## config.mk

```make
export PLATFORM = ihp-sg13g2
export DESIGN_NAME = inst_loader
export DESIGN_NICKNAME = d
export VERILOG_FILES = /design/src/rtl/inst_loader.sv
export SDC_FILE = /design/constraint.sdc
export NUM_CORES = 1
export LEC_CHECK = 0
export BUFFER_PORTS_ARGS = -buffer_cell sg13g2_buf_2
export CORE_AREA = 30 30 130 108
export CTS_BUF_LIST = sg13g2_buf_2
export DETAILED_ROUTE_END_ITERATION = 7
export DIE_AREA = 0 0 160 138
export GPL_TIMING_DRIVEN = 0
export PLACE_DENSITY_LB_ADDON = 0.1
export SYNTH_ARGS = -nofsm -noshare
export SYNTH_HDL_FRONTEND = slang
export SYNTH_SLANG_ARGS = --single-unit
export TNS_END_PERCENT = 50
```

## constraint.sdc

```tcl
create_clock -name Clk -period 2.3 [get_ports Clk]
set_input_delay 0.46 -clock Clk [delete_from_list [all_inputs] [get_ports Clk]]
set_output_delay 0.46 -clock Clk [all_outputs]
set_load 0.03 [all_outputs]
```

## src/rtl/inst_loader.sv

```systemverilog
// ---------------------------------------------------------------------------
// inst_loader
//   Writer side of the instruction-fetch path. Each accepted host command
//   (alu code, rs, rt, rd) is encoded into a 32-bit R-type instruction word.
//   The word is written to the next instruction-memory address and then read
//   back and compared. A mismatch sets a sticky error flag, so a bad program
//   image is caught before the CPU leaves reset.
//
// Ports
//   Clk        : system clock, rising edge
//   Rst        : asynchronous active-low reset
//   clear      : sync; pointer -> BASE, count -> 0, leaves FULL/ERR
//                (only sampled in IDLE/FULL/ERR)
//   cmd_valid  : host offers a command
//   cmd_ready  : loader accepts a command this cycle
//   cmd_alu    : 3-bit ALU op code
//   cmd_rs/rt/rd : register fields
//   mem_we     : write strobe, one cycle per word
//   mem_re     : read-back strobe
//   mem_addr   : word address (held at the load pointer while idle)
//   mem_wdata  : encoded instruction (held until the next accept)
//   mem_rdata  : read data, valid the cycle after mem_re
//   count      : words loaded and verified
//   full       : count == DEPTH
//   err        : sticky verify mismatch
// ---------------------------------------------------------------------------
module inst_loader #(
    parameter int AW    = 5,
    parameter int DEPTH = 32,
    parameter int BASE  = 0
) (
    input  logic          Clk,
    input  logic          Rst,
    input  logic          clear,
    input  logic          cmd_valid,
    output logic          cmd_ready,
    input  logic [2:0]    cmd_alu,
    input  logic [4:0]    cmd_rs,
    input  logic [4:0]    cmd_rt,
    input  logic [4:0]    cmd_rd,
    output logic          mem_we,
    output logic          mem_re,
    output logic [AW-1:0] mem_addr,
    output logic [31:0]   mem_wdata,
    input  logic [31:0]   mem_rdata,
    output logic [AW:0]   count,
    output logic          full,
    output logic          err
);

    localparam logic [AW-1:0] BASE_A  = AW'(BASE);
    localparam logic [AW:0]   DEPTH_C = (AW+1)'(DEPTH);

    typedef enum logic [2:0] {
        S_IDLE,
        S_WRITE,
        S_READ,
        S_CHECK,
        S_FULL,
        S_ERR
    } state_t;

    state_t      state;
    logic [AW:0] count_inc;

    // Map the CPU's ALU op code to the R-type func field.
    function automatic logic [5:0] alu_func(input logic [2:0] alu);
        logic [5:0] f;
        case (alu)
            3'b100: f = 6'b100000;
            3'b101: f = 6'b100010;
            3'b000: f = 6'b100100;
            3'b001: f = 6'b100101;
            3'b010: f = 6'b100110;
            3'b011: f = 6'b100111;
            3'b110: f = 6'b101011;
            3'b111: f = 6'b000100;
        endcase
        return f;
    endfunction

    // Ready is gated by the raw reset so it stays low while Rst is held,
    // and by clear so a simultaneous command is never accepted.
    always_comb begin
        cmd_ready = Rst && (state == S_IDLE) && !full && !err && !clear;
        count_inc = count + 1'b1;
    end

    // mem_addr doubles as the load pointer: it always equals BASE + count
    // (mod 2**AW) outside of an active transfer.
    always_ff @(posedge Clk or negedge Rst) begin
        if (!Rst) begin
            state     <= S_IDLE;
            mem_we    <= 1'b0;
            mem_re    <= 1'b0;
            mem_addr  <= BASE_A;
            mem_wdata <= '0;
            count     <= '0;
            full      <= 1'b0;
            err       <= 1'b0;
        end else begin
            mem_we <= 1'b0;
            mem_re <= 1'b0;
            case (state)
                S_IDLE: begin
                    if (clear) begin
                        mem_addr <= BASE_A;
                        count    <= '0;
                    end else if (cmd_valid && cmd_ready) begin
                        mem_wdata <= {6'b000000, cmd_rs, cmd_rt, cmd_rd,
                                      5'b00000, alu_func(cmd_alu)};
                        mem_we    <= 1'b1;
                        state     <= S_WRITE;
                    end
                end
                S_WRITE: begin
                    mem_re <= 1'b1;
                    state  <= S_READ;
                end
                S_READ: begin
                    state <= S_CHECK;
                end
                S_CHECK: begin
                    if (mem_rdata == mem_wdata) begin
                        mem_addr <= mem_addr + 1'b1;
                        count    <= count_inc;
                        if (count_inc == DEPTH_C) begin
                            full  <= 1'b1;
                            state <= S_FULL;
                        end else begin
                            state <= S_IDLE;
                        end
                    end else begin
                        err   <= 1'b1;
                        state <= S_ERR;
                    end
                end
                S_FULL: begin
                    if (clear) begin
                        full     <= 1'b0;
                        mem_addr <= BASE_A;
                        count    <= '0;
                        state    <= S_IDLE;
                    end
                end
                S_ERR: begin
                    if (clear) begin
                        err      <= 1'b0;
                        mem_addr <= BASE_A;
                        count    <= '0;
                        state    <= S_IDLE;
                    end
                end
                default: state <= S_IDLE;
            endcase
        end
    end

endmodule
```

==> metrics.txt, run 1 <==
status=finished clean; H-tree levels=3; clock-pin slew on the worst setup and hold paths=60 ps; pin count of the biggest net entering global routing=9; pins over their fanout limit=0; fmax=602 MHz; Post-Route WL=10.3 mm; CTS tree=done; die extent in y=138 um; Worst-Skew Late Latency=250 ps; PD cells=433 nW/um2; vias per inst=5.53; Max FO, Critical Path=8; most common cell after layout, fill and taps aside=buf_2; DR pass1 iterations=4; Leak=179 nW; Final Cycle Share=72.2%; GRT Util Overall=6.20%; final core occ=67.7%; Distinct cells, synth=33; Cell Area, Synth=4000 um2; Slew HR=85.6%; I/O Buffers=89; post-route cell area=5090 um2; Congestion Overflow GR=0; die width=160 um; post-cts sizing count=0; crit path DAT=1200 ps; Final Hold Viols=0; initial antenna violation count=0; clock sinks=38; io pins=102; drt drc=0; Setup crit end kind=output pin; Final setup viols=0; post-CTS setup buffers=0; Tapcells=0; Post-Syn Instances=220; Worst R2R Setup Slack=690 ps; Required @ worst endpoint=1840 ps; Die ar.=22100 um2; Post-Syn Area per Cell=18.2 um2; Slew @ Worst Pin=361 ps; Num CTS Buffers=9; n_diodes=0; Ys Warns=1; RSZ-0062 raised after global routing=no; Root Driver=buf_2; Routability Congestion=0.592; Max Slew Vio Count=0; FF+latch count, synth=38; fraction of the yosys area taken by sequential cells=46.5%; Row Count=20; clk_skew=4.92 ps; hold slack final=309 ps; First DRT Iteration DRCs=80; number of global-route vias before repair=2068; post-route ant nets=0; most frequent cells in the layout=buf_2 (99), dfrbpq_1 (38), buf_1 (26), mux2_1 (21), inv_1 (17); initial core utilization=53.3%; setup TNS after final layout=0 ps; nets=399; CP Launch Type=register; Max Cap Viol=0; Area Growth Syn to Fin=27.0%; worst vdd ir=3.24 mV; share of cells above drive strength 1=33.9%; global-route wire length before repair=14.9 mm; Tmin final=1660 ps; CTS Hold Bufs=0; detailed-route via count=1908; core area=7510 um2; WL/cell=29.9 um; WS Path Type=register to output pin; Max Buffers Root-to-Sink=2; Worst Hold Class=register to register; Placed Area=4990 um2; Final HPWL DP=8.78 mm
## through the flow
stage / total power, W / setup slack, ps / instances
2_1_floorplan: 0.00173 / 760 / 231
3_3_place_gp: 0.00198 / 481 / 320
3_5_place_dp: 0.00201 / 441 / 334
4_1_cts: 0.00222 / 610 / 345
5_1_grt: 0.00230 / 537 / 345
6_report: 0.00220 / 639 / 345
## cell families (layout without fill, tap and decap cells)
family | Yosys count | after routing | share of synthesized area [%]
flops | 38 | 38 | 46.5
simple gates | 73 | 73 | 19.7
buf+inv | 35 | 149 | 8.11
xor+xnor | 22 | 22 | 7.97
mux | 21 | 21 | 9.52
compound gates | 30 | 30 | 8.06
other cells | 1 | 12 | 0.181
## critical path: stages (launching register included)
cell	delay, ps
dfrbpq_1	190
buf_8	80
buf_1	140
or4_1	240
nor4_2	140
buf_2	170
## cell usage after synthesis (all sizes together)
cell type / number / area share [%]
a21oi: 8 / 1.8
nor4: 8 / 4.3
o21ai: 9 / 2.0
a21o: 5 / 1.6
inv: 15 / 2.0
tielo: 1 / 0.18
nand2b: 1 / 0.23
nand3b: 3 / 0.95
or4: 1 / 0.36
and2: 1 / 0.23
mux2: 21 / 9.5
nand3: 13 / 2.9
a221oi: 5 / 1.8
or2: 1 / 0.23
and3: 2 / 0.63
or3: 1 / 0.32
nor2b: 3 / 0.77
a22oi: 3 / 0.81
nor2: 6 / 1.1
and4: 1 / 0.36
nand2: 15 / 2.8
nor3: 5 / 1.1
xnor2: 10 / 3.6
xor2: 12 / 4.3
buf: 20 / 6.1
nand4: 12 / 3.3
dfrbpq: 38 / 46
## area by class of cell
cell class | instances | area, um2
Sequential cell | 38 | 1860
Buffer | 20 | 243
Multi-Input combinational cell | 146 | 1810
Fill cell | 381 | 2430
Clock inverter | 2 | 10.9
Inverter | 15 | 81.6
Clock buffer | 9 | 81.6
Timing Repair Buffer | 103 | 909
Tie cell | 12 | 87.1
## registers in the layout, indices dropped and copies added, names as in the netlist
| signal | flops |
|---|---|
| count | 6 |
| mem_re | 1 |
| mem_wdata | 20 |
| mem_we | 1 |
| state | 3 |
| err | 1 |
| full | 1 |
| mem_addr | 5 |
## final timing paths
kind                                          start                   endpoint  depth (start not counted)
hold reg to reg            mem_wdata[0]$_DFFE_PN0P_   mem_wdata[0]$_DFFE_PN0P_                          2
hold / removal             mem_wdata[0]$_DFFE_PN0P_   mem_wdata[0]$_DFFE_PN0P_                          2
setup reg to reg               state[1]$_DFFE_PN0P_  mem_wdata[19]$_DFFE_PN0P_                          8
max in group asynchronous                       Rst       count[4]$_DFFE_PN0P_                          3
min in group asynchronous                       Rst       state[2]$_DFFE_PN0P_                          1
setup / recovery               state[1]$_DFFE_PN0P_                  cmd_ready                          5
## report_power, final
| group | switching (W) | internal (W) |
|---|---|---|
| Clock | 0.000139 | 0.0000794 |
| Sequential | 0.0000962 | 0.00116 |
| Combinational | 0.000423 | 0.000309 |
| Total | 0.000659 | 0.00154 |
## layer usage
metal,global-route usage (%),wire [um],up-vias
Metal1,-,-,1035
Metal2,14.6,5140,848
Metal3,10.6,5050,25
Metal4,0,110,0
Metal5,0,0,-
(Power assumes the default switching activity.)
==> inputs of run 2 (changes only) <==
- CORE_AREA: 30 30 130 108 -> 30 30 139 115
- DIE_AREA: 0 0 160 138 -> 0 0 169 145
- clock period: 2.3 -> 1.4 ns (I/O delays scaled with it)
==> run 2 against run 1 <==
Net effect: register-to-register slack worse by 630 ps; via count rose by 1.7%; total power is 65% higher; routed wire length increased by 4.0%; final cell count is 3.5% higher; design area grew 2.2%; critical endpoint is now mem_addr[1]$_DFFE_PN0P_; highest routed layer unchanged.
==> metrics.txt, run 2 (same netlist as run 1, synthesis figures left out) <==
max FFs per register=20; Post-Route WL=10.7 mm; Placed Area=4990 um2; Final Cycle Share=96.0%; PD cells=701 nW/um2; initial core utilization=44.4%; Die ar.=24500 um2; Worst Hold Class=primary input to register; Required @ worst endpoint=1530 ps; Num CTS Buffers=9; DR pass1 iterations=4; nets=411; Congestion Overflow GR=0; detailed-route via count=1941; clock sinks=38; io pins=102; Fill cells=504; largest registers=mem_wdata: 20 flops, count: 6 flops, mem_addr: 5 flops; Final HPWL DP=8.69 mm; CTS tree=done; drt drc=0; most frequent cells in the layout=buf_2 (108), dfrbpq_1 (36), buf_1 (28), mux2_1 (21), inv_1 (17); Max FO, Critical Path=8; RSZ-0062 raised after global routing=no; pin count of the biggest net entering global routing=9; WS Path Type=register to register; First DRT Iteration DRCs=97; post-route ant nets=0; pins over their fanout limit=0; final total power=0.00365 W; initial antenna violation count=0; Leak=267 nW; Row Count=22; core area=9020 um2; Area Growth Syn to Fin=29.8%; Slew @ Worst Pin=279 ps; Slew HR=88.9%; Routability Congestion=0.571; Tapcells=0; n_diodes=0; status=finished clean; Reg2Reg Depth=9; GRT Util Overall=5.87%; Max Cap Viol=0; CTS Hold Bufs=0; post-route cell area=5200 um2; share of cells above drive strength 1=36.4%; worst hold stages=2; Biggest register=mem_wdata; Final Hold Viols=0; die extent in y=145 um; worst vdd ir=4.92 mV; crit path DAT=1480 ps; global-route wire length before repair=15.3 mm; number of global-route vias before repair=2129; Root Driver=buf_2; WL/cell=30.0 um; CP Launch Type=register; clk_skew=14.3 ps; die width=169 um; Max Buffers Root-to-Sink=2; vias per inst=5.44; Final setup viols=0; fmax=744 MHz; I/O Buffers=89; Max Slew Vio Count=0; clock-pin slew on the worst setup and hold paths=70 ps; Tmin final=1340 ps; H-tree levels=3; Worst-Skew Late Latency=260 ps; Setup crit end kind=register; most common cell after layout, fill and taps aside=buf_2
-- run 2: power breakdown --
part	switching (W)	internal (W)	total [W]
Sequential	0.000163	0.00190	0.00207
Combinational	0.000700	0.000509	0.00121
Clock	0.000239	0.000131	0.000370
Total	0.00110	0.00254	0.00365
-- run 2: layer usage --
metal   track usage, %  wire length, um
Metal2            13.5             5600
Metal3            10.3             5050
Metal4               0               67
Metal5               0                0
-- run 2: final cells by class --
type	count	area, um2	share of cell area [%]
sequential	38	1870	35.9
multi-input combinational	146	1820	35.0
timing repair buffer	116	1030	19.9
buffer	19	220	4.22
tie	12	87.1	1.68
clock buffer	9	81.6	1.57
inverter	15	81.6	1.57
clock inverter	2	10.9	0.209
-- run 2: worst max-delay path: stages (launching register included) --
cell and delay [ps]:
dfrbpq_1 200, buf_8 90, nor2b_2 100, and2_1 90, buf_2 90, buf_2 130
and4_1 190, buf_8 90, nand3_1 90, mux2_1 150
-- run 2: path summary, 6_finish.rpt --
path,slack [ps],from,endpoint
worst max-delay path,60,state[0]$_DFFE_PN0P_,mem_addr[1]$_DFFE_PN0P_
worst min-delay path,210,cmd_rs[4],mem_wdata[25]$_DFFE_PN0P_
worst max register to register,60,state[0]$_DFFE_PN0P_,mem_addr[1]$_DFFE_PN0P_
worst min register to register,290,state[1]$_DFFE_PN0P_,mem_re$_DFF_PN0_
max in group asynchronous,520,Rst,mem_addr[2]$_DFFE_PN0P_
min in group asynchronous,280,Rst,mem_wdata[24]$_DFFE_PN0P_
-- run 2: timing repair --
item | 4_1_cts | 5_1_grt
hold endpoints to repair | 0 | 0
endpoints found under the setup margin | 29 | 23
pin swaps | 6 | 8
gates resized for setup | 12 | 7
setup buffers | 12 | 3
cloned | 0 | 0
-- run 2: stage by stage --
| stage | utilization [%] | hold WS (ps) | setup TNS, ps | cells | setup WS (ps) |
|---|---|---|---|---|---|
| 6_report | 57.6 | 208 | 0 | 357 | 55.8 |
| 5_1_grt | 57.6 | 165 | 0 | 357 | 2.78 |
| 4_1_cts | 57.7 | 185 | 0 | 355 | 1.86 |
| 3_5_place_dp | 55.4 | 303 | -11070 | 334 | -538 |
| 3_3_place_gp | 54.2 | 294 | -5610 | 320 | -276 |
| 2_1_floorplan | - | 304 | 0 | 231 | 40.0 |
==> inputs of run 3 (changes only) <==
- CTS_BUF_LIST: sg13g2_buf_2 -> sg13g2_buf_4 sg13g2_buf_8
==> run 3 against run 2 <==
Net effect: routed wire length decreased by 1.5%; highest routed layer unchanged; setup slack improved by 12 ps; largest cell class unchanged; total power increased by 4.2%; sequential power about the same; fmax increased by 0.92%; count of clock-buffer cells in the layout unchanged; global-route usage decreased by 0.068 points; critical endpoint unchanged; critical path depth unchanged; utilization increased by 0.52 points; non-clock buffer count decreased by 5; sequential share of layout area decreased by 0.36 points; via count decreased by 1.2%.
==> metrics.txt, run 3 (same netlist as run 1, synthesis figures left out) <==
crit path DAT=1440 ps; DR pass1 iterations=4; status=finished clean; Setup crit end kind=register; most frequent cells in the layout=buf_2 (94), dfrbpq_1 (37), buf_1 (26), mux2_1 (21), inv_1 (17); CP Launch Type=register; Clock power frac=12.8%; post-route ant nets=0; drt drc=0; Row Count=22; Worst Hold Class=primary input to register; clock sinks=38; Tmin final=1330 ps; Crit path depth=9; Area Growth Syn to Fin=31.0%; core area=9020 um2; io pins=102; pins over their fanout limit=0; Routability Congestion=0.571; initial antenna violation count=0; Num CTS Buffers=9; Int Power=0.00269 W; slowest CP cell=dfrbpq_1; CTS Hold Bufs=0; Max Cap Viol=0; WS Path Type=register to register; Die ar.=24500 um2; share of cells above drive strength 1=35.8%; Post-Route WL=10.6 mm; Worst-Skew Late Latency=230 ps; worst hold stages=2; PD cells=724 nW/um2; vias per inst=5.45; switching share of power=29.2%; Max Slew Vio Count=0; max FFs per register=20; combinational fraction of design power=32.5%; pre-CTS WS=-538 ps; Final Cycle Share=95.1%; setup ws final=68.0 ps; Biggest register=mem_wdata; most common cell after layout, fill and taps aside=buf_2; RSZ-0062 raised after global routing=yes; Max Buffers Root-to-Sink=2; CP cell instances=buf_8 -> nor2b_2 -> and2_1 -> buf_2 -> buf_2 -> and4_1 -> buf_8 -> nand3_1 -> mux2_1; Placed Area=4990 um2; pin count of the biggest net entering global routing=9; fmax=751 MHz; I/O Buffers=89; GRT Util Overall=5.80%; worst vdd ir=11.8 mV; Max FO, Critical Path=8; Required @ worst endpoint=1500 ps; Slew @ Worst Pin=358 ps; WL/cell=30.0 um; Tapcells=0; n_diodes=0; Slew HR=85.7%; Fill cells=498; final core occ=58.1%; CP top delay family=simple AND/OR/NAND/NOR gates; post-route cell area=5250 um2; Buf/Inv on CP=4; CP peak stage delay=190 ps; largest registers=mem_wdata: 20 flops, count: 6 flops, mem_addr: 5 flops; Congestion Overflow GR=0; die extent in y=145 um; clk_skew=6.71 ps; number of global-route vias before repair=2105; P_sw=0.00111 W; initial core utilization=44.4%; nets=406; H-tree levels=3; Final HPWL DP=8.69 mm; Final Hold Viols=0; clock-pin slew on the worst setup and hold paths=40 ps; Root Driver=buf_4; global-route wire length before repair=15.1 mm; Leak=266 nW; detailed-route via count=1918; die width=169 um; First DRT Iteration DRCs=85; CTS tree=done; Reg2Reg Depth=9; Final setup viols=0; sequential share of power=54.7%
## run 3: final timing paths
kind	startpoint	to	slack (ps)
worst min-delay path	cmd_rs[1]	mem_wdata[22]$_DFFE_PN0P_	240
worst min register to register	mem_wdata[0]$_DFFE_PN0P_	mem_wdata[0]$_DFFE_PN0P_	310
min in group asynchronous	Rst	mem_wdata[24]$_DFFE_PN0P_	310
worst max-delay path	state[0]$_DFFE_PN0P_	mem_addr[1]$_DFFE_PN0P_	70
worst max register to register	state[0]$_DFFE_PN0P_	mem_addr[1]$_DFFE_PN0P_	70
max in group asynchronous	Rst	mem_addr[2]$_DFFE_PN0P_	500
## run 3: power groups by stage
stage / registers, W / logic, W / clock network, W
final: 0.00208 / 0.00124 / 0.000487
after global routing: 0.00211 / 0.00133 / 0.000547
after CTS: 0.00208 / 0.00125 / 0.000505
after detailed placement: 0.00209 / 0.00121 / 0
after global placement: 0.00208 / 0.00118 / 0
after floorplan: 0.00231 / 0.000524 / 0
## run 3: area by class of cell
cell class	instances	area, um2	share of cell area [%]
Buffer	19	220	4.19
Inverter	15	81.6	1.56
Sequential cell	38	1860	35.5
Clock inverter	2	10.9	0.208
Multi-Input combinational cell	146	1820	34.7
Clock buffer	9	131	2.49
Tie cell	12	87.1	1.66
Timing Repair Buffer	111	1030	19.7
## run 3: layer usage
metal	up-vias	routed length [um]	track usage, %
Metal5	-	0	0
Metal1	1053	-	-
Metal4	0	61	0
Metal2	844	5560	13.5
Metal3	21	4940	10.0
## run 3: what timing repair did
item,4_1_cts,5_1_grt
pin swaps,6,5
gates resized for setup,12,4
setup buffers,8,1
endpoints found under the setup margin,31,21
hold endpoints to repair,0,0
## run 3: per-stage QoR
stage / hold WS [ps] / TNS (ps) / total power, W / cells
final: 243 / 0 / 0.00380 / 352
after CTS: 223 / 0 / 0.00383 / 351
after global routing: 207 / -13.9 / 0.00399 / 352
after floorplan: 304 / 0 / 0.00284 / 231
after detailed placement: 303 / -11070 / 0.00330 / 334
after global placement: 294 / -5610 / 0.00326 / 320
